This run uses the IHP SG13G2 PDK with a modified .lib file. The gates' delay, capacitance and power values were changed, so the results differ from those of the original IHP SG13G2. The other PDK files (.lef, .gds, wire RC) are unchanged.

## src/rtl/mult_acc_unit.sv

```systemverilog
// Multiply-accumulate stage: sums N_SAMPLES signed 32-bit products into a signed
// ACC_W accumulator and presents each finished sum on a valid/ready port.
module mult_acc_unit #(
  parameter int ACC_W     = 40,
  parameter int N_SAMPLES = 16,
  parameter bit SAT_EN    = 1'b1
) (
  input  logic                    clk,
  input  logic                    rst,
  input  logic signed [31:0]      C_NUM,
  input  logic                    prod_valid,
  output logic                    prod_ready,
  input  logic                    acc_clr,
  output logic signed [ACC_W-1:0] acc_out,
  output logic                    acc_valid,
  input  logic                    acc_ready,
  output logic                    acc_ovf
);

  localparam int CNT_W = $clog2(N_SAMPLES + 1);

  localparam logic [0:0] ST_ACCUM = 1'b0;
  localparam logic [0:0] ST_HOLD  = 1'b1;

  localparam logic [ACC_W-1:0] ACC_MAX = {1'b0, {(ACC_W-1){1'b1}}};
  localparam logic [ACC_W-1:0] ACC_MIN = {1'b1, {(ACC_W-1){1'b0}}};

  logic [0:0]       state_q, state_d;
  logic [ACC_W-1:0] acc_q, acc_d;
  logic [CNT_W-1:0] cnt_q, cnt_d;
  logic             ovf_sticky_q, ovf_sticky_d;
  logic [ACC_W-1:0] acc_out_q, acc_out_d;
  logic             acc_valid_q, acc_valid_d;
  logic             acc_ovf_q, acc_ovf_d;

  logic [ACC_W:0]   sum_ext_s;
  logic             ovf_s;
  logic [ACC_W-1:0] sum_sel_s;
  logic             accept_s;
  logic             last_s;

  // One extra bit of headroom makes signed overflow a disagreement of the top two bits.
  assign sum_ext_s = {acc_q[ACC_W-1], acc_q} + {{(ACC_W-31){C_NUM[31]}}, C_NUM};
  assign ovf_s     = sum_ext_s[ACC_W] ^ sum_ext_s[ACC_W-1];
  assign accept_s  = prod_valid & prod_ready;
  assign last_s    = (cnt_q == CNT_W'(N_SAMPLES - 1));

  assign prod_ready = (state_q == ST_ACCUM) & ~acc_clr;
  assign acc_out    = acc_out_q;
  assign acc_valid  = acc_valid_q;
  assign acc_ovf    = acc_ovf_q;

  // Saturate or wrap the candidate sum.
  always_comb begin
    sum_sel_s = sum_ext_s[ACC_W-1:0];
    if (ovf_s && (SAT_EN == 1'b1)) begin
      if (sum_ext_s[ACC_W]) begin
        sum_sel_s = ACC_MIN;
      end else begin
        sum_sel_s = ACC_MAX;
      end
    end else begin
      sum_sel_s = sum_ext_s[ACC_W-1:0];
    end
  end

  // Next-state logic for accumulation and result hand-off.
  always_comb begin
    state_d      = state_q;
    acc_d        = acc_q;
    cnt_d        = cnt_q;
    ovf_sticky_d = ovf_sticky_q;
    acc_out_d    = acc_out_q;
    acc_valid_d  = acc_valid_q;
    acc_ovf_d    = acc_ovf_q;
    case (state_q)
      ST_ACCUM: begin
        if (acc_clr) begin
          acc_d        = {ACC_W{1'b0}};
          cnt_d        = {CNT_W{1'b0}};
          ovf_sticky_d = 1'b0;
        end else if (accept_s) begin
          if (last_s) begin
            acc_out_d    = sum_sel_s;
            acc_ovf_d    = ovf_sticky_q | ovf_s;
            acc_valid_d  = 1'b1;
            state_d      = ST_HOLD;
            acc_d        = {ACC_W{1'b0}};
            cnt_d        = {CNT_W{1'b0}};
            ovf_sticky_d = 1'b0;
          end else begin
            acc_d        = sum_sel_s;
            cnt_d        = cnt_q + CNT_W'(1);
            ovf_sticky_d = ovf_sticky_q | ovf_s;
          end
        end else begin
          state_d = ST_ACCUM;
        end
      end
      ST_HOLD: begin
        // acc_clr is deliberately ignored here: a finished result is only released by acc_ready.
        if (acc_ready) begin
          acc_valid_d = 1'b0;
          state_d     = ST_ACCUM;
        end else begin
          state_d = ST_HOLD;
        end
      end
      default: begin
        state_d      = ST_ACCUM;
        acc_d        = {ACC_W{1'b0}};
        cnt_d        = {CNT_W{1'b0}};
        ovf_sticky_d = 1'b0;
        acc_valid_d  = 1'b0;
      end
    endcase
  end

  // State and output registers.
  always_ff @(posedge clk or posedge rst) begin
    if (rst) begin
      state_q      <= ST_ACCUM;
      acc_q        <= {ACC_W{1'b0}};
      cnt_q        <= {CNT_W{1'b0}};
      ovf_sticky_q <= 1'b0;
      acc_out_q    <= {ACC_W{1'b0}};
      acc_valid_q  <= 1'b0;
      acc_ovf_q    <= 1'b0;
    end else begin
      state_q      <= state_d;
      acc_q        <= acc_d;
      cnt_q        <= cnt_d;
      ovf_sticky_q <= ovf_sticky_d;
      acc_out_q    <= acc_out_d;
      acc_valid_q  <= acc_valid_d;
      acc_ovf_q    <= acc_ovf_d;
    end
  end

endmodule

```

## config.mk

```make
export PLATFORM = ihp-sg13g2
export DESIGN_NAME = mult_acc_unit
export DESIGN_NICKNAME = d
export VERILOG_FILES = /design/src/rtl/mult_acc_unit.sv
export SDC_FILE = /design/constraint.sdc
export NUM_CORES = 1
export LEC_CHECK = 0
export BUFFER_PORTS_ARGS = -buffer_cell sg13g2_buf_4
export CAP_MARGIN = 20
export CORE_UTILIZATION = 40
export CTS_BUF_LIST = sg13g2_buf_4 sg13g2_buf_8
export DETAILED_ROUTE_END_ITERATION = 8
export LIB_FILES = /design/modified/sg13g2_stdcell_typ_1p20V_25C.lib
export SYNTH_ARGS = -nofsm -noshare
export SYNTH_HDL_FRONTEND = slang
export SYNTH_SLANG_ARGS = --single-unit
```

## constraint.sdc

```tcl
create_clock -name clk -period 4.03 [get_ports clk]
set_clock_uncertainty 0.2 [all_clocks]
set_input_delay 0 -clock clk [delete_from_list [all_inputs] [get_ports clk]]
set_output_delay 0 -clock clk [all_outputs]
set_load 0.01 [all_outputs]
```

## ihp-sg13g2_excerpts/config.mk

```make
# Excerpt of ihp-sg13g2/config.mk
# The design's config.mk overrides what is set with ?=.
export DONT_USE_CELLS += \
sg13g2_lgcp_1 \
sg13g2_sighold \
sg13g2_slgcp_1 \
sg13g2_dfrbp_2
export IO_PLACER_V ?= Metal2
export IO_PLACER_H ?= Metal3
export MIN_ROUTING_LAYER    ?= Metal2
export MAX_ROUTING_LAYER    ?= Metal5
```

## ihp-sg13g2_excerpts/tech.lef

```lef
# Excerpt of ihp-sg13g2/lef/sg13g2_tech.lef
LAYER Metal1
  TYPE ROUTING ;
  DIRECTION HORIZONTAL ;
  PITCH 0.42 ;
  WIDTH 0.16 ;
END Metal1
LAYER Metal2
  TYPE ROUTING ;
  DIRECTION VERTICAL ;
  PITCH 0.48 ;
  WIDTH 0.20 ;
END Metal2
LAYER Metal3
  TYPE ROUTING ;
  DIRECTION HORIZONTAL ;
  PITCH 0.42 ;
  WIDTH 0.20 ;
END Metal3
LAYER Metal4
  TYPE ROUTING ;
  DIRECTION VERTICAL ;
  PITCH 0.48 ;
  WIDTH 0.20 ;
END Metal4
LAYER Metal5
  TYPE ROUTING ;
  DIRECTION HORIZONTAL ;
  PITCH 0.42 ;
  WIDTH 0.20 ;
END Metal5
# Excerpt of ihp-sg13g2/lef/sg13g2_stdcell.lef
SITE CoreSite
  CLASS CORE ;
  SIZE 0.48 BY 3.78 ;
END CoreSite
```

## ihp-sg13g2_excerpts/setRC.tcl

```tcl
# Excerpt of ihp-sg13g2/setRC.tcl
# Resistance in kohm and capacitance in pF, per um of wire. Final timing uses extracted values instead.
set_layer_rc -layer Metal2 -resistance 2.53519E-03 -capacitance 1.69121E-04
set_layer_rc -layer Metal3 -resistance 1.54329E-03 -capacitance 1.82832E-04
set_layer_rc -layer Metal4 -resistance 6.31424E-04 -capacitance 1.66454E-04
set_layer_rc -layer Metal5 -resistance 6.84051E-04 -capacitance 8.57431E-05
set_wire_rc -signal -resistance 2.07259E-03 -capacitance 1.73072E-04
set_wire_rc -clock -resistance 2.48603E-03 -capacitance 1.44812E-04
```

## ihp-sg13g2_excerpts/modified/cells.lib

```liberty
/* modified .lib (not the original values) */
/* An excerpt, not the whole library; the values are the modified ones that the flow read. It holds,
   for a selection of cell families, the type with the most instances after synthesis (run 1). It
   also covers part of the worst setup path after synthesis (run 1). Some of that path's arcs have
   their delay table, with only the index points near the path's slews and loads. Of an arc's
   conditions, only those that set its delay on the path are kept. Further tables are examples, with
   their first few index points only. Everything else is left out. */
/* /design/modified/sg13g2_stdcell_typ_1p20V_25C.lib (modified) */
library (sg13g2_stdcell_typ_1p20V_25C) {
  delay_model : table_lookup;
  capacitive_load_unit (1,pf);
  leakage_power_unit : "1pW";
  time_unit : "1ns";
  voltage_unit : "1V";
  nom_voltage : 1.2;
  power_lut_template (POWER_7x7ds1) {
    variable_1 : input_transition_time;
    variable_2 : total_output_net_capacitance;
  }
  lu_table_template (TIMING_DELAY_7x7ds1) {
    variable_1 : input_net_transition;
    variable_2 : total_output_net_capacitance;
  }
  power_lut_template (passive_POWER_7x1ds1) {
    variable_1 : input_transition_time;
  }
  cell (sg13g2_a21oi_1) {
    area : 9.072;
    cell_leakage_power : 64.1071;
    pin (Y) {
      direction : "output";
      function : "!((A1*A2)+B1)";
    }
    pin (A1) {
      direction : "input";
      capacitance : 0.00259197;
    }
    pin (A2) {
      direction : "input";
      capacitance : 0.00262256;
    }
    pin (B1) {
      direction : "input";
      capacitance : 0.00247533;
    }
  }
  cell (sg13g2_a221oi_1) {
    area : 14.5152;
    pin (Y) {
      direction : "output";
      function : "!((A1*A2)+(B1*B2)+C1)";
      timing () {
        related_pin : "B2";
        timing_sense : negative_unate;
        timing_type : combinational;
        when : "(A1 * !A2 * B1 * !C1)";
        cell_rise (TIMING_DELAY_7x7ds1) {
          index_1 ("0.0186, 0.0966, 0.174, 0.3294");
          index_2 ("0.001, 0.0234");
          values ( \
            "0.13739, 0.392832", \
            "0.174422, 0.432115", \
            "0.201586, 0.466356", \
            "0.243276, 0.532466" \
          );
        }
      }
    }
    pin (A1) {
      direction : "input";
      capacitance : 0.00255123;
    }
    pin (A2) {
      direction : "input";
      capacitance : 0.00258212;
    }
    pin (B1) {
      direction : "input";
      capacitance : 0.0025151;
    }
    pin (B2) {
      direction : "input";
      capacitance : 0.00259771;
    }
    pin (C1) {
      direction : "input";
      capacitance : 0.00245607;
    }
  }
  cell (sg13g2_and2_1) {
    area : 9.072;
    pin (X) {
      direction : "output";
      function : "(A*B)";
      timing () {
        related_pin : "A";
        timing_sense : positive_unate;
        timing_type : combinational;
        cell_rise (TIMING_DELAY_7x7ds1) {
          index_1 ("0.0966, 0.174, 0.3294");
          index_2 ("0.001, 0.0234");
          values ( \
            "0.163489, 0.279287", \
            "0.198554, 0.315724", \
            "0.248114, 0.370125" \
          );
        }
      }
    }
    pin (A) {
      direction : "input";
      capacitance : 0.00274596;
    }
    pin (B) {
      direction : "input";
      capacitance : 0.00273901;
    }
  }
  cell (sg13g2_and3_1) {
    area : 12.7008;
    cell_leakage_power : 96.7969;
    pin (X) {
      direction : "output";
      function : "(A*B*C)";
    }
    pin (A) {
      direction : "input";
      capacitance : 0.00273858;
    }
    pin (B) {
      direction : "input";
      capacitance : 0.00271556;
    }
    pin (C) {
      direction : "input";
      capacitance : 0.00272428;
    }
  }
  cell (sg13g2_buf_1) {
    area : 7.2576;
    cell_leakage_power : 55.1585;
    pin (X) {
      direction : "output";
      function : "A";
    }
    pin (A) {
      direction : "input";
      capacitance : 0.00201442;
    }
  }
  cell (sg13g2_buf_2) {
    area : 9.072;
    pin (X) {
      direction : "output";
      function : "A";
      timing () {
        related_pin : "A";
        timing_sense : positive_unate;
        timing_type : combinational;
        cell_fall (TIMING_DELAY_7x7ds1) {
          index_1 ("0.0186, 0.0966");
          index_2 ("0.001, 0.0468");
          values ( \
            "0.0628791, 0.126245", \
            "0.100249, 0.164953" \
          );
        }
      }
    }
    pin (A) {
      direction : "input";
      capacitance : 0.00233114;
    }
  }
  cell (sg13g2_dfrbpq_1) {
    area : 48.9888;
    cell_leakage_power : 367.572;
    pin (Q) {
      direction : "output";
      function : "IQ";
      timing () {
        related_pin : "CLK";
        timing_sense : non_unate;
        timing_type : rising_edge;
        cell_fall (TIMING_DELAY_7x7ds1) {
          index_1 ("0.0186, 0.0966");
          index_2 ("0.001, 0.0234, 0.039");
          values ( \
            "0.302399, 0.409871, 0.477713", \
            "0.376112, 0.483832, 0.551942" \
          );
        }
      }
    }
    pin (CLK) {
      direction : "input";
      capacitance : 0.00332362;
      internal_power () {
        rise_power (passive_POWER_7x1ds1) {
          index_1 ("0.0186, 0.0966, 0.174");
          values ( \
            "0.00684902, 0.00660951, 0.00662588" \
          );
        }
      }
    }
    pin (D) {
      direction : "input";
      capacitance : 0.00170354;
    }
    pin (RESET_B) {
      direction : "input";
      capacitance : 0.00610399;
    }
    ff (IQ,IQN) {
      clear : "RESET_B'";
      clocked_on : "CLK";
      next_state : "D";
    }
  }
  cell (sg13g2_inv_1) {
    area : 5.4432;
    cell_leakage_power : 39.692;
    pin (Y) {
      direction : "output";
      function : "!(A)";
      timing () {
        related_pin : "A";
        timing_sense : negative_unate;
        timing_type : combinational;
        cell_rise (TIMING_DELAY_7x7ds1) {
          index_1 ("0.0186, 0.0966");
          index_2 ("0.001, 0.0234");
          values ( \
            "0.0355769, 0.146872", \
            "0.0689118, 0.220366" \
          );
        }
      }
    }
    pin (A) {
      direction : "input";
      capacitance : 0.0030395;
    }
  }
  cell (sg13g2_mux2_1) {
    area : 18.144;
    cell_leakage_power : 177.364;
    pin (X) {
      direction : "output";
      function : "(!S*A0)+(S*A1)";
      timing () {
        related_pin : "A0";
        timing_sense : positive_unate;
        timing_type : combinational;
        cell_rise (TIMING_DELAY_7x7ds1) {
          index_1 ("0.0186, 0.0966");
          index_2 ("0.001, 0.0234, 0.039");
          values ( \
            "0.103424, 0.195873, 0.253983", \
            "0.149915, 0.242799, 0.301036" \
          );
        }
      }
    }
    pin (A0) {
      direction : "input";
      capacitance : 0.00297519;
    }
    pin (A1) {
      direction : "input";
      capacitance : 0.00308653;
    }
    pin (S) {
      direction : "input";
      capacitance : 0.00540383;
    }
  }
  cell (sg13g2_nand2_1) {
    area : 7.2576;
    cell_leakage_power : 46.31;
    pin (Y) {
      direction : "output";
      function : "!(A*B)";
      timing () {
        related_pin : "B";
        timing_sense : negative_unate;
        timing_type : combinational;
        cell_fall (TIMING_DELAY_7x7ds1) {
          index_1 ("0.174, 0.3294");
          index_2 ("0.001, 0.0234, 0.039");
          values ( \
            "0.125011, 0.331847, 0.446163", \
            "0.156043, 0.41842, 0.547043" \
          );
        }
      }
      internal_power () {
        related_pin : "B";
        rise_power (POWER_7x7ds1) {
          index_1 ("0.0186, 0.0966, 0.174");
          index_2 ("0.001, 0.0234");
          values ( \
            "0.00161125, 0.00173311", \
            "0.00148524, 0.00162067", \
            "0.00158133, 0.00156973" \
          );
        }
      }
    }
    pin (A) {
      direction : "input";
      capacitance : 0.00331882;
    }
    pin (B) {
      direction : "input";
      capacitance : 0.00342484;
    }
  }
  cell (sg13g2_nor2_1) {
    area : 7.2576;
    cell_leakage_power : 72.9727;
    pin (Y) {
      direction : "output";
      function : "!(A+B)";
    }
    pin (A) {
      direction : "input";
      capacitance : 0.00322312;
    }
    pin (B) {
      direction : "input";
      capacitance : 0.0030942;
    }
  }
  cell (sg13g2_nor4_1) {
    area : 10.8864;
    pin (Y) {
      direction : "output";
      function : "!(A+B+C+D)";
      timing () {
        related_pin : "B";
        timing_sense : negative_unate;
        timing_type : combinational;
        cell_fall (TIMING_DELAY_7x7ds1) {
          index_1 ("0.0186, 0.0966");
          index_2 ("0.001, 0.0234");
          values ( \
            "0.0332334, 0.0916557", \
            "0.069149, 0.143848" \
          );
        }
      }
    }
    pin (A) {
      direction : "input";
      capacitance : 0.00316595;
    }
    pin (B) {
      direction : "input";
      capacitance : 0.00318318;
    }
    pin (C) {
      direction : "input";
      capacitance : 0.00315067;
    }
    pin (D) {
      direction : "input";
      capacitance : 0.00300255;
    }
  }
  cell (sg13g2_o21ai_1) {
    area : 9.072;
    cell_leakage_power : 94.98;
    pin (Y) {
      direction : "output";
      function : "!((A1+A2)*B1)";
      timing () {
        related_pin : "A2";
        timing_sense : negative_unate;
        timing_type : combinational;
        cell_rise (TIMING_DELAY_7x7ds1) {
          index_1 ("0.0186, 0.0966");
          index_2 ("0.001, 0.0234, 0.039");
          values ( \
            "0.104101, 0.385128, 0.57625", \
            "0.156457, 0.448546, 0.640294" \
          );
        }
      }
      internal_power () {
        related_pin : "B1";
        rise_power (POWER_7x7ds1) {
          index_1 ("0.0186, 0.0966");
          index_2 ("0.001, 0.0234, 0.039");
          values ( \
            "0.00138091, 0.00179967, 0.00179346", \
            "0.00125586, 0.00160722, 0.00163899" \
          );
        }
      }
    }
    pin (A1) {
      direction : "input";
      capacitance : 0.00370871;
    }
    pin (A2) {
      direction : "input";
      capacitance : 0.00367466;
    }
    pin (B1) {
      direction : "input";
      capacitance : 0.00353059;
    }
  }
  cell (sg13g2_or2_1) {
    area : 9.072;
    cell_leakage_power : 76.9797;
    pin (X) {
      direction : "output";
      function : "(A+B)";
    }
    pin (A) {
      direction : "input";
      capacitance : 0.00232062;
    }
    pin (B) {
      direction : "input";
      capacitance : 0.00215929;
    }
  }
  cell (sg13g2_or4_1) {
    area : 14.5152;
    pin (X) {
      direction : "output";
      function : "(A+B+C+D)";
      timing () {
        related_pin : "C";
        timing_sense : positive_unate;
        timing_type : combinational;
        cell_fall (TIMING_DELAY_7x7ds1) {
          index_1 ("0.0966, 0.174, 0.3294");
          index_2 ("0.001, 0.0234, 0.039");
          values ( \
            "0.349194, 0.50804, 0.583798", \
            "0.38808, 0.548481, 0.624331", \
            "0.449955, 0.615781, 0.692843" \
          );
        }
      }
    }
    pin (A) {
      direction : "input";
      capacitance : 0.00243258;
    }
    pin (B) {
      direction : "input";
      capacitance : 0.00234732;
    }
    pin (C) {
      direction : "input";
      capacitance : 0.00231653;
    }
    pin (D) {
      direction : "input";
      capacitance : 0.00223935;
    }
  }
  cell (sg13g2_xnor2_1) {
    area : 14.5152;
    cell_leakage_power : 95.4358;
    pin (Y) {
      direction : "output";
      function : "!(A^B)";
      timing () {
        related_pin : "B";
        timing_sense : positive_unate;
        timing_type : combinational;
        when : "A";
        cell_fall (TIMING_DELAY_7x7ds1) {
          index_1 ("0.0966, 0.174");
          index_2 ("0.001, 0.0234, 0.039");
          values ( \
            "0.127868, 0.243074, 0.321599", \
            "0.15344, 0.270069, 0.348567" \
          );
        }
      }
    }
    pin (A) {
      direction : "input";
      capacitance : 0.00556557;
    }
    pin (B) {
      direction : "input";
      capacitance : 0.00503743;
    }
  }
}
```

# results with the modified .lib
-- Word level (Yosys, flattened, before mapping)
Cells that the tools add are included.
Widths: inputs -> output; s select.
- bits in registers: 89
- output and inout bits: 43
- bits of input ports: 37
- word-level logic and storage cells: 45
- add/sub/neg operators: 2
- reductions and logical operators: 4
- equal/unequal tests: 5
- bitwise operators: 6
- mux-type cells: 21
- operators by type and width (kind ; count):
    $mux 40 ; 5
    $add 40x32->41 ; 1
    $mux 5 ; 3
    $mux 1 ; 11
    $ne 2x2->1 const B ; 4
    $reduce_and 4->1 ; 2
    $add 5x1->5 const B ; 1
    $eq 5x4->1 const B ; 1
    $pmux 1 s2 ; 2
    $and 1x1->1 ; 2
    $not 1->1 ; 2
    $reduce_and 2->1 ; 1
    $reduce_bool 2->1 ; 1
    $or 1x1->1 ; 1
    $xor 1x1->1 ; 1

-- Longest topological paths before layout
Gate-level depths: netlist (run 1).
- word-level depth: 6
- gate-level depth with buffers: 14
- depth with buffers taken out: 11

-- Least setup slack after synthesis (run 1)
OpenSTA, ideal clock, no wires.
- kind: flip-flop to flip-flop
- from: reg acc_q[5]
- to: reg acc_out_q[33] (netlist: acc_out[33])
- buffers on the path: 1
- period minus slack after synthesis: 3.316 ns
- setup slack: 0.714 ns
- arrival: 2.874 ns
- setup time: 0.242 ns
- cell stages (with the launch flop): 13
- path through: dfrbpq_1 or2_1 buf_2 o21ai_1 and2_1 nor4_1 o21ai_1 nand2_1 a221oi_1 o21ai_1 xnor2_1 or4_1 and4_1
- cells in the longest elaborated chain, start to end: 3
- elaborated cells on any way between the ends: 4
- classes of those cells: add/sub: 1; mux: 2; bitwise: 1
- ends and longest elaborated chain (what ; RTL line ; text):
    start, declared ; 29 ; logic [ACC_W-1:0] acc_q, acc_d;
    start signal, assigned ; 123 ; acc_q <= {ACC_W{1'b0}};
    $add 40x32->41 * ; 43 ; assign sum_ext_s = {acc_q[ACC_W-1], acc_q} + {{(ACC_W-31){C_NUM[31]}}, C_NUM};
    $mux 40 or $xor 1x1->1 (tied branches) ; 57, 44 ;
    $mux 40 * ; 56 ; if (ovf_s && (SAT_EN == 1'b1)) begin
    end signal, assigned ; 126 ; acc_out_q <= {ACC_W{1'b0}};
    end signal, assigned ; 134 ; acc_out_q <= acc_out_d;
    end, declared ; 32 ; logic [ACC_W-1:0] acc_out_q, acc_out_d;
Every way passes the cells marked *; elsewhere a longest branch is shown, timed or not.
A chain may end at the register's enable or synchronous reset.

-- Final worst setup path (run 1)
- from: reg acc_q[10]
- to: reg acc_out_q[33] (netlist: acc_out[33])
The elaborated chain is that of the path after synthesis.

-- The excerpt's cells in the synthesized netlist (run 1)
- instances and area (cell ; count ; area of all instances (um^2)):
    nand2_1 ; 127 ; 921.7
    o21ai_1 ; 120 ; 1088.6
    dfrbpq_1 ; 89 ; 4360.0
    a21oi_1 ; 71 ; 644.1
    buf_1 ; 71 ; 515.3
    nor2_1 ; 54 ; 391.9
    xnor2_1 ; 43 ; 624.2
    inv_1 ; 26 ; 141.5
    a221oi_1 ; 16 ; 232.2
    and3_1 ; 14 ; 177.8
    or2_1 ; 13 ; 117.9
    nor4_1 ; 12 ; 130.6
    and2_1 ; 9 ; 81.6
    buf_2 ; 5 ; 45.4
    mux2_1 ; 4 ; 72.6
    or4_1 ; 2 ; 29.0
    types not in the excerpt (17) ; 155 ; 1770.2
    all cells ; 831 ; 11344.8

-- Slew, load and delay along the worst setup path after synthesis (run 1)
OpenSTA, ideal clock, no wires.
- kind: flip-flop to flip-flop
- clock arrival at the launching flip-flop: 0.0000 ns
- arc by arc (cell ; arc ; edges ; slew at the input (ns) ; load capacitance (pF) ; arc delay (ns) ; output arrival (ns)):
    dfrbpq_1 ; CLK -> Q ; rise -> fall ; 0.0000 ; 0.0136 ; 0.3452 ; 0.3452
    or2_1 ; B -> X ; fall -> fall ; 0.0991 ; 0.0023 ; 0.2230 ; 0.5681
    buf_2 ; A -> X ; fall -> fall ; 0.0501 ; 0.0144 ; 0.0966 ; 0.6648
    o21ai_1 ; A2 -> Y ; fall -> rise ; 0.0371 ; 0.0079 ; 0.2037 ; 0.8684
    and2_1 ; A -> X ; rise -> rise ; 0.2053 ; 0.0056 ; 0.2327 ; 1.1011
    nor4_1 ; B -> Y ; rise -> fall ; 0.0706 ; 0.0065 ; 0.0742 ; 1.1753
    o21ai_1 ; A2 -> Y ; fall -> rise ; 0.0790 ; 0.0062 ; 0.2121 ; 1.3874
    nand2_1 ; B -> Y ; rise -> fall ; 0.1861 ; 0.0082 ; 0.1949 ; 1.5824
    a221oi_1 ; B2 -> Y ; fall -> rise ; 0.1301 ; 0.0122 ; 0.3162 ; 1.8985
    o21ai_1 ; A1 -> Y ; rise -> fall ; 0.2858 ; 0.0050 ; 0.2309 ; 2.1294
    xnor2_1 ; B -> Y ; fall -> fall ; 0.1440 ; 0.0116 ; 0.1984 ; 2.3278
    or4_1 ; C -> X ; fall -> fall ; 0.1243 ; 0.0026 ; 0.3748 ; 2.7026
    and4_1 ; C -> X ; fall -> fall ; 0.0758 ; 0.0017 ; 0.1714 ; 2.8740
- arrival: 2.8740 ns
- data required time: 3.5877 ns
- setup slack: 0.7136 ns

# results with the modified .lib
==> results.md, run 1 <==
* Outcome: finished with violations
* Failing checks: max-fanout violations
* DR iter-0 viols at 300
* Post-Syn Area per Cell at 13.7 sq um
* CTS root buf: buf_8
* Synth Warn # at 1
* Total global routing overflow at 0
* CP cell instances: xnor2_1, nor3_1, nand4_1, nor4_1, o21ai_1, nand2_1, a221oi_1, buf_2, o21ai_1, xnor2_1, or4_1, and4_1
* Gate Count Post-Synth at 831
* RD Place Congestion at 0.500
* Crit share post-route at 93.1%
* Total of max-cap violations at 0
* Synth Flop Type: dfrbpq_1
* Synth unique cells at 33
* Max stage delay on crit path at 450 ps
* Largest vdd supply drop at 3.88 mV
* Hold Crit Class: in2async
* Post-synthesis cell area at 11,300 sq um
* CTS tree: built
* Worst Path Required at 3820 ps
* Worst r2r src: acc_q[10]
* CP max FO at 5
* Area Overhead vs Synth at 14.8%
* Largest net degree at the start of global routing at 17
* Final core utilization at 46.6%
* Post-Route WL at 23,600 um
* Most frequent cell after synthesis: nand2_1
* DR vias/cell at 6.25
* Critical path class: reg2reg
* Worst setup SP type: flip-flop
* Hold slack at 0.998 ps
* Worst Path Arrival at 3550 ps
* Share of cells above drive strength 1 at 12.4%
* Worst Max-Slew Pin Slew at 472 ps
* DR WL Metal4 at 518 um
* Clock transition at the registers of the reported paths at 40 ps
* WL Metal2 at 12,000 um
* Vias in the first global route at 5,910
* CP max-delay cell: dfrbpq_1
* Starting Density at 40.6%
* RSZ-0062 raised after global routing: yes
* CTS Buffer Depth at 2
* CP startpoint: acc_q[10]
* Routed via count at 5,844
* Syn Nets at 868
* Port Buffers at 79
* Gr usage total at 7.74%
* FILL cells at 1,755
* Max-fanout violation count at 1
* Residual DRC count at 0
* Sequential area share after synthesis at 38.4%
* Cts bufs inserted at 17
* WL Metal3 at 11,100 um
* WP buf/inv at 1
* Number of tap instances at 0
* Worst-skew pair later-pin latency at 240 ps
* #FFs+latches synth at 89
* Commonest cells in the netlist: 127 x nand2_1, 120 x o21ai_1, 89 x dfrbpq_1, 71 x a21oi_1, 71 x buf_1
* DRT antenna net count at 0
* Share of the synthesized area in the top cell type at 38.4%
* Antenna violations before repair at 0
* Wire length per cell at 25.3 um
* Final Hold Fails at 0
* Slew Viols, Final at 0
* Slew headroom at 81.2%
* Die H at 203 um
* Leakage power at 980 nW
* Synth area leader: dfrbpq_1
* Final setup violation count at 0
* Drt first pass iters at 5
* DIE AREA at 41,400 sq um
* CTS sink cnt at 89
* CTS H-tree lvls at 4
* Site row count at 44
* Core area at 27,900 sq um
* First-pass GRT wire length at 37,600 um
* Crit path time final at 3750 ps
* I/O pins at 80
* N_diodes at 0
* Cell class contributing the biggest share of worst-path delay: simple AND/OR/NAND/NOR gates
* Final #Nets at 967
* Worst Setup End Kind: flip-flop
* HPWL Detailed at 18,700 um
* Synth area leaders: dfrbpq_1 38%, o21ai_1 9.6%, nand2_1 8.1%
* Chip width at 203 um
* Max Freq at 267 MHz
* Pwr Density at 151 nW/um^2
state kept, by name, indices dropped and copies added, names as in the netlist:
signal and cells:
acc_out 40, acc_ovf 1, acc_q 40, acc_valid 1, cnt_q 5, ovf_sticky_q 1, state_q 1
area by class of cell:
class / instances / area [sq um] / share of cell area [%]
Sequential cell: 89 / 4360 / 33.5
Inverter: 26 / 143 / 1.10
Timing Repair Buffer: 159 / 1780 / 13.7
Clock buffer: 24 / 503 / 3.86
Multi-Input combinational cell: 637 / 6240 / 47.9
stage by stage:
stage | setup TNS, ps | worst slack, ps | instances | instance area, sq um | total power [mW]
global route | -91.7 | -91.7 | 935 | 13000 | 2.08
finish | 0 | 279 | 935 | 13000 | 1.96
floorplan | 0 | 714 | 831 | 11300 | 1.22
global placement | 0 | 95.8 | 900 | 12400 | 1.34
detailed placement | 0 | 4.71 | 900 | 12400 | 1.35
CTS | 0 | 62.5 | 927 | 12900 | 1.97
where the power goes:
group / switching, mW / internal, mW
Sequential: 0.0542 / 0.785
Combinational: 0.315 / 0.200
Clock: 0.258 / 0.351
placed cells by master (no fill, tap or decap), types with 16 or more instances in the layout:
cell type and count:
xor2_1 26, inv_1 25, buf_8 18, dfrbpq_1 89
a221oi_1 16, a21o_1 21, nand2_1 126, a21oi_1 69
xnor2_1 43, o21ai_1 120, nor2_1 54, buf_1 73
nand2b_1 18, a22oi_1 16, buf_4 87, nand3_1 21
worst reg2reg max path, stage delays in order (launching register included):
cell and delay [ps]:
dfrbpq_1 450, xnor2_1 180, nor3_1 220, nand4_1 310, nor4_1 330, o21ai_1 310
nand2_1 220, a221oi_1 140, buf_2 130, o21ai_1 200, xnor2_1 250, or4_1 280
and4_1 270
what timing repair did:
action | CTS | global route
setup endpoints to repair | 3 | 77
resized for setup | 2 | 2
hold buffers | 3 | 0
setup buffers | 0 | 8
pin swaps | 0 | 6
endpoints found under the hold margin | 4 | 0
path summary, 6_finish.rpt:
kind	end	slack, ps	cells past startpoint
max	acc_out[33]	280	12
max in group asynchronous	acc_q[25]	2500	6
min reg2reg	cnt_q[4]	310	1
min	acc_out[4]	1	2
max reg2reg	acc_out[33]	280	12
min in group clk	acc_out[0]	30	4
routing by layer:
| layer | share of wire, % | vias up | GRT usage (%) |
|---|---|---|---|
| Metal3 | 47 | 103 | 12.9 |
| Metal5 | 0 | - | 0 |
| Metal2 | 51 | 2635 | 18.7 |
| Metal4 | 2.2 | 0 | 0 |
| Metal1 | - | 3106 | - |
cells by family after synthesis:
group,after synthesis,share of synthesized area [%]
flip-flops,89,38.4
buffers and inverters,105,6.73
multiplexers,4,0.640
XOR/XNOR,69,8.83
AO/OA/AOI/OAI,245,21.3
AND/OR/NAND/NOR,319,24.0
No activity file was read; power rests on OpenSTA's default activity.
==> inputs of run 2 (changes only) <==
- CELL_PAD_IN_SITES_DETAIL_PLACEMENT: unset -> 0
- CELL_PAD_IN_SITES_GLOBAL_PLACEMENT: unset -> 1
- PLACE_DENSITY_LB_ADDON: unset -> 0.1
- clock period: 4.03 -> 4.3 ns (I/O delays scaled with it)
# results with the modified .lib
==> run 2 against run 1 <==
The run still ends with max-fanout violations unresolved. Worst hold slack gained 54 ps. Critical path depth fell by 1. Sequential share of layout area up 0.23 points. First-iteration DRC count increased by 3.0%. Sequential cell count unchanged. Clock power decreased by 6.4%.
==> results.md, run 2 (same netlist as run 1, synthesis figures left out) <==
* Outcome: finished with violations
* Failing checks: max-fanout violations
* Vias in the first global route at 6,083 (+2.9%)
* Residual DRC count at 0 (unchanged)
* Drt first pass iters at 5 (unchanged)
* Cts bufs inserted at 17 (unchanged)
* Total of max-cap violations at 0 (unchanged)
* Crit path time final at 3870 ps (+120 ps)
* Core area at 27,900 sq um (unchanged)
* Max stage delay on crit path at 400 ps (-50 ps)
* N_diodes at 0 (unchanged)
* Leakage power at 991 nW (+1.2%)
* Worst Max-Slew Pin Slew at 807 ps (+335 ps)
* First-pass GRT wire length at 39,700 um (+5.7%)
* Worst Setup End Kind: flip-flop
* Crit share post-route at 90.0% (-3.1 points)
* Routed via count at 5,951 (+1.8%)
* CP cell instances: or2_1, o21ai_1, and2_1, nor4_1, o21ai_1, a21oi_1, or2_1, a21oi_1, mux2_1, mux2_1, nand3_1
* RSZ-0062 raised after global routing: no
* Hold Crit Class: in2reg
* CP max FO at 5 (unchanged)
* Setup TNS at 0 ps (unchanged)
* Final #Nets at 959 (-0.83%)
* CTS tree: built
* Site row count at 44 (unchanged)
* Post-Route WL at 25,000 um (+5.9%)
* HPWL Detailed at 20,200 um (+8.0%)
* DR iter-0 viols at 309 (+3.0%)
* Antenna violations before repair at 0 (unchanged)
* Max-fanout violation count at 1 (unchanged)
* DIE AREA at 41,400 sq um (unchanged)
* Pwr Density at 142 nW/um^2 (-5.6%)
* Worst Path Arrival at 3610 ps (+60 ps)
* CP max-delay cell: dfrbpq_1
* Starting Density at 40.6% (unchanged)
* Commonest non-fill, non-tap cell in the layout: nand2_1
* Worst setup SP type: flip-flop
* Wire length per cell at 27.0 um (+6.8%)
* Slew headroom at 67.8% (-13 points)
* Share of cells above drive strength 1 at 12.3% (-0.11 points)
* Hold slack at 54.7 ps (+53.7 ps)
* Final setup violation count at 0 (unchanged)
* RD Place Congestion at 0.489 (-2.1%)
* Area Overhead vs Synth at 14.1%
* Tot Pwr at 1.84 mW (-6.2%)
* Largest net degree at the start of global routing at 17 (unchanged)
* Worst-skew pair later-pin latency at 240 ps (about the same)
* Gr usage total at 8.19% (+0.45 points)
* Largest vdd supply drop at 5.90 mV (+52%)
* CTS root buf: buf_8
* Max Freq at 258 MHz (-3.1%)
* Slew Viols, Final at 0 (unchanged)
* CTS sink cnt at 89 (unchanged)
* DRT antenna net count at 0 (unchanged)
* Worst Path Required at 4040 ps (+220 ps)
* Final Hold Fails at 0 (unchanged)
* DR vias/cell at 6.42 (+2.7%)
* Clock transition at the registers of the reported paths at 40 ps (about the same)
* I/O pins at 80 (unchanged)
* CTS Buffer Depth at 2 (unchanged)
* Die H at 203 um (unchanged)
* Chip width at 203 um (unchanged)
* Port Buffers at 79 (unchanged)
* CTS H-tree lvls at 4 (unchanged)
* Total global routing overflow at 0 (unchanged)
* Most frequent cells in the layout: 126 x nand2_1, 120 x o21ai_1, 89 x dfrbpq_1
* Critical path class: reg2reg
* Number of tap instances at 0 (unchanged)
run 2: what timing repair did:
item	4_1_cts	5_1_grt
setup buffers	0	3
hold endpoints to repair	4	0
resized for setup	0	2
setup endpoints to repair	0	43
hold buffers	3	0
run 2: critical path, delay by kind of cell, from the launching register on:
kind             cells  cell delay (ps)
AND/OR/NAND/NOR      5             1200
flip-flops           1              400
AO/OA/AOI/OAI        4             1190
multiplexers         2              570
run 2: cell type report:
| class | count | area [sq um] |
|---|---|---|
| clock buffer | 24 | 503 |
| fill | 1733 | 15000 |
| multi-input combinational | 637 | 6230 |
| sequential | 89 | 4360 |
| inverter | 26 | 142 |
| timing repair buffer | 151 | 1710 |
run 2: path summary, 6_finish.rpt:
kind | startpoint | to | slack [ps] | cells past startpoint
min reg2reg | cnt_q[4] | cnt_q[4] | 300 | 1
max | acc_q[5] | acc_q[36] | 430 | 11
min in group asynchronous | rst | acc_valid | 330 | 2
max in group asynchronous | rst | acc_out[26] | 2480 | 6
max reg2reg | acc_q[5] | acc_q[36] | 430 | 11
min | C_NUM[0] | acc_q[0] | 50 | 4
run 2: where the power goes:
group	switching, mW	internal [mW]	total, mW
registers	0.0521	0.736	0.788
logic	0.300	0.183	0.483
clock network	0.241	0.329	0.571
run 2: through the flow:
step,setup slack [ps],instances,util [%],area [sq um]
floorplan,43.8,831,-,11300
global placement,260,897,44.2,12400
finish,429,927,46.3,12900
CTS,171,924,46.2,12900
global route,63.2,927,46.3,12900
detailed placement,237,897,44.2,12400
run 2: metal layers:
layer   vias up  track usage [%]  wire length, um
Metal5        -                0               15
Metal4        4           0.0969              384
Metal3       89             12.9            11000
Metal2     2765             20.7            13600
Metal1     3093                -                -
==> inputs of run 3 (changes only) <==
==> constraint.sdc (replaced) <==
create_clock -name clk -period 4.3 [get_ports clk]
set_clock_uncertainty 0.2 [all_clocks]
set_input_delay 0.43 -clock clk [delete_from_list [all_inputs] [get_ports clk]]
set_output_delay 0.43 -clock clk [all_outputs]
set_load 0.01 [all_outputs]
# results with the modified .lib
==> run 3 against run 2 <==
Maximum frequency down 0.11%. Worst setup slack lost 4.1 ps. Wire length increased by 1.1%. Final area shrank 0.24%. Count of clock-buffer cells in the layout stayed put. Global-route usage increased by 0.17 points. Die area unchanged. Total power rose by 0.29%. Final cell count fell by 0.11%. The run still ends with max-fanout violations unresolved. Sequential cell count unchanged. Largest power group unchanged. Core utilization shrank 0.11 points.
==> results.md, run 3 (same netlist as run 1, synthesis figures left out) <==
* Worst Path Required at 4060 ps (+20 ps)
* Residual DRC count at 0 (unchanged)
* Post-Route WL at 25,300 um (+1.1%)
* Crit share post-route at 90.1% (+0.096 points)
* Worst setup SP type: flip-flop
* CTS sink cnt at 89 (unchanged)
* Worst Path Arrival at 3640 ps (+30 ps)
* Outcome: finished with violations
* Commonest non-fill, non-tap cell in the layout: nand2_1
* N_diodes at 0 (unchanged)
* Total global routing overflow at 0 (unchanged)
* Largest vdd supply drop at 1.98 mV (-67%)
* Final Hold Fails at 0 (unchanged)
* Cts bufs inserted at 17 (unchanged)
* Total of max-cap violations at 0 (unchanged)
* First-pass GRT wire length at 40,300 um (+1.6%)
* I/O pins at 80 (unchanged)
* Worst-skew pair later-pin latency at 240 ps (about the same)
* RD Place Congestion at 0.497 (+1.6%)
* Placed inst area at 12,400 sq um (+0.15%)
* Area Overhead vs Synth at 13.8%
* DIE AREA at 41,400 sq um (unchanged)
* Routed via count at 5,938 (-0.22%)
* Core area at 27,900 sq um (unchanged)
* Critical path class: reg2reg
* Hold Crit Class: in2reg
* DR iter-0 viols at 335 (+8.4%)
* Most frequent cells in the layout: 127 x nand2_1, 120 x o21ai_1, 89 x dfrbpq_1
* Slew headroom at 81.6% (+14 points)
* WL Metal2 at 13,400 um (-1.5%)
* WL Metal3 at 11,400 um (+4.1%)
* RSZ-0062 raised after global routing: no
* Final Non-Filler Cells at 926 (-0.11%)
* Max-fanout violation count at 1 (unchanged)
* Final #Nets at 958 (-0.10%)
* Worst Max-Slew Pin Slew at 461 ps (-346 ps)
* Drt first pass iters at 4 (-1)
* Fin area at 12,900 sq um (-0.24%)
* Share of cells above drive strength 1 at 12.1% (-0.20 points)
* DRT antenna net count at 0 (unchanged)
* CTS H-tree lvls at 4 (unchanged)
* Site row count at 44 (unchanged)
* Antenna violations before repair at 0 (unchanged)
* HPWL Detailed at 20,500 um (+1.7%)
* CTS Buffer Depth at 2 (unchanged)
* Dpl cells at 900 (+0.33%)
* Slew Viols, Final at 0 (unchanged)
* Die H at 203 um (unchanged)
* Clock transition at the registers of the reported paths at 40 ps (about the same)
* DR WL Metal4 at 426 um (+11%)
* Pwr Density at 143 nW/um^2 (+0.53%)
* Hold slack at 225 ps (+170 ps)
* Wire length per cell at 27.3 um (+1.2%)
* Worst R2R Path Depth at 12 (+1)
* Largest net degree at the start of global routing at 17 (unchanged)
* FILL cells at 1,772 (+2.3%)
* Hold Crit Depth at 2 (-2)
* Failing checks: max-fanout violations
* Crit path time final at 3880 ps (+4.11 ps)
* Gr usage total at 8.36% (+0.17 points)
* Worst Setup End Kind: flip-flop
* Chip width at 203 um (unchanged)
* CP max FO at 5 (unchanged)
* Final WS setup at 425 ps (-4.11 ps)
* Max Freq at 258 MHz (-0.11%)
* Final setup violation count at 0 (unchanged)
* Vias in the first global route at 6,087 (+0.066%)
* DR vias/cell at 6.41 (-0.11%)
* Dpl ws at 49.6 ps (-188 ps)
* Leakage power at 986 nW (-0.52%)
* CTS root buf: buf_8
* Port Buffers at 79 (unchanged)
* CTS tree: built
* Setup TNS at 0 ps (unchanged)
* Number of tap instances at 0 (unchanged)
* Starting Density at 40.6% (unchanged)
-- run 3: changes by cell type in the layout (fill, tap and decap cells not counted) --
cell           previous run  this run
nand2_1                 126       127
buf_1                    64        69
nor4_1                   12        11
buf_2                     5         2
nand2_2                   2         1
inv_2                     0         1
nor4_2                    1         2
inv_1                    26        25
dlygate4sd3_1             3         0
-- run 3: per-stage QoR --
| stage | total power [mW] | util (%) |
|---|---|---|
| after floorplan | 1.15 | - |
| after global placement | 1.27 | 44.3 |
| after detailed placement | 1.28 | 44.3 |
| after CTS | 1.86 | 46.1 |
| after global routing | 1.96 | 46.2 |
| final | 1.85 | 46.2 |
-- run 3: metal layers --
| layer | vias to the layer above | GRT usage (%) | share of wire [%] |
|---|---|---|---|
| Metal5 | - | 0 | 0 |
| Metal4 | 0 | 0.129 | 1.7 |
| Metal3 | 71 | 13.6 | 45 |
| Metal2 | 2774 | 20.4 | 53 |
| Metal1 | 3093 | - | - |
-- run 3: final timing paths --
path	start	endpoint	slack, ps
max in group asynchronous	rst	acc_out[23]	2430
min	acc_ready	acc_valid	220
max reg2reg	acc_q[5]	acc_q[37]	420
min reg2reg	cnt_q[4]	cnt_q[4]	320
min in group asynchronous	rst	acc_q[4]	470
max	acc_q[5]	acc_q[37]	420
-- run 3: final cells by class --
type	instances	area [sq um]	area share, %
multi-input cells	637	6240	48.3
repair buffers	150	1670	12.9
clock buffers	24	503	3.89
inverters	26	143	1.11
flip-flops and latches	89	4360	33.8
-- run 3: timing repair --
| action | 4_1_cts | 5_1_grt |
|---|---|---|
| setup endpoints to repair | 0 | 63 |
| hold buffers | 0 | 0 |
| resized for setup | 0 | 2 |
| setup buffers | 0 | 2 |
-- run 3: report_power, final --
part,internal [mW],switching (mW),total [mW]
clock network,0.329,0.242,0.572
registers,0.736,0.0567,0.793
logic,0.181,0.301,0.483
-- run 3: worst max-delay path: stages (launching register included) --
cell	delay, ps
dfrbpq_1	410
or2_1	340
o21ai_1	320
and2_1	280
nor4_2	90
o21ai_1	290
nand2_1	270
a221oi_1	410
buf_1	170
nor2_1	60
a221oi_1	350
nand3b_1	260
nand3_1	150
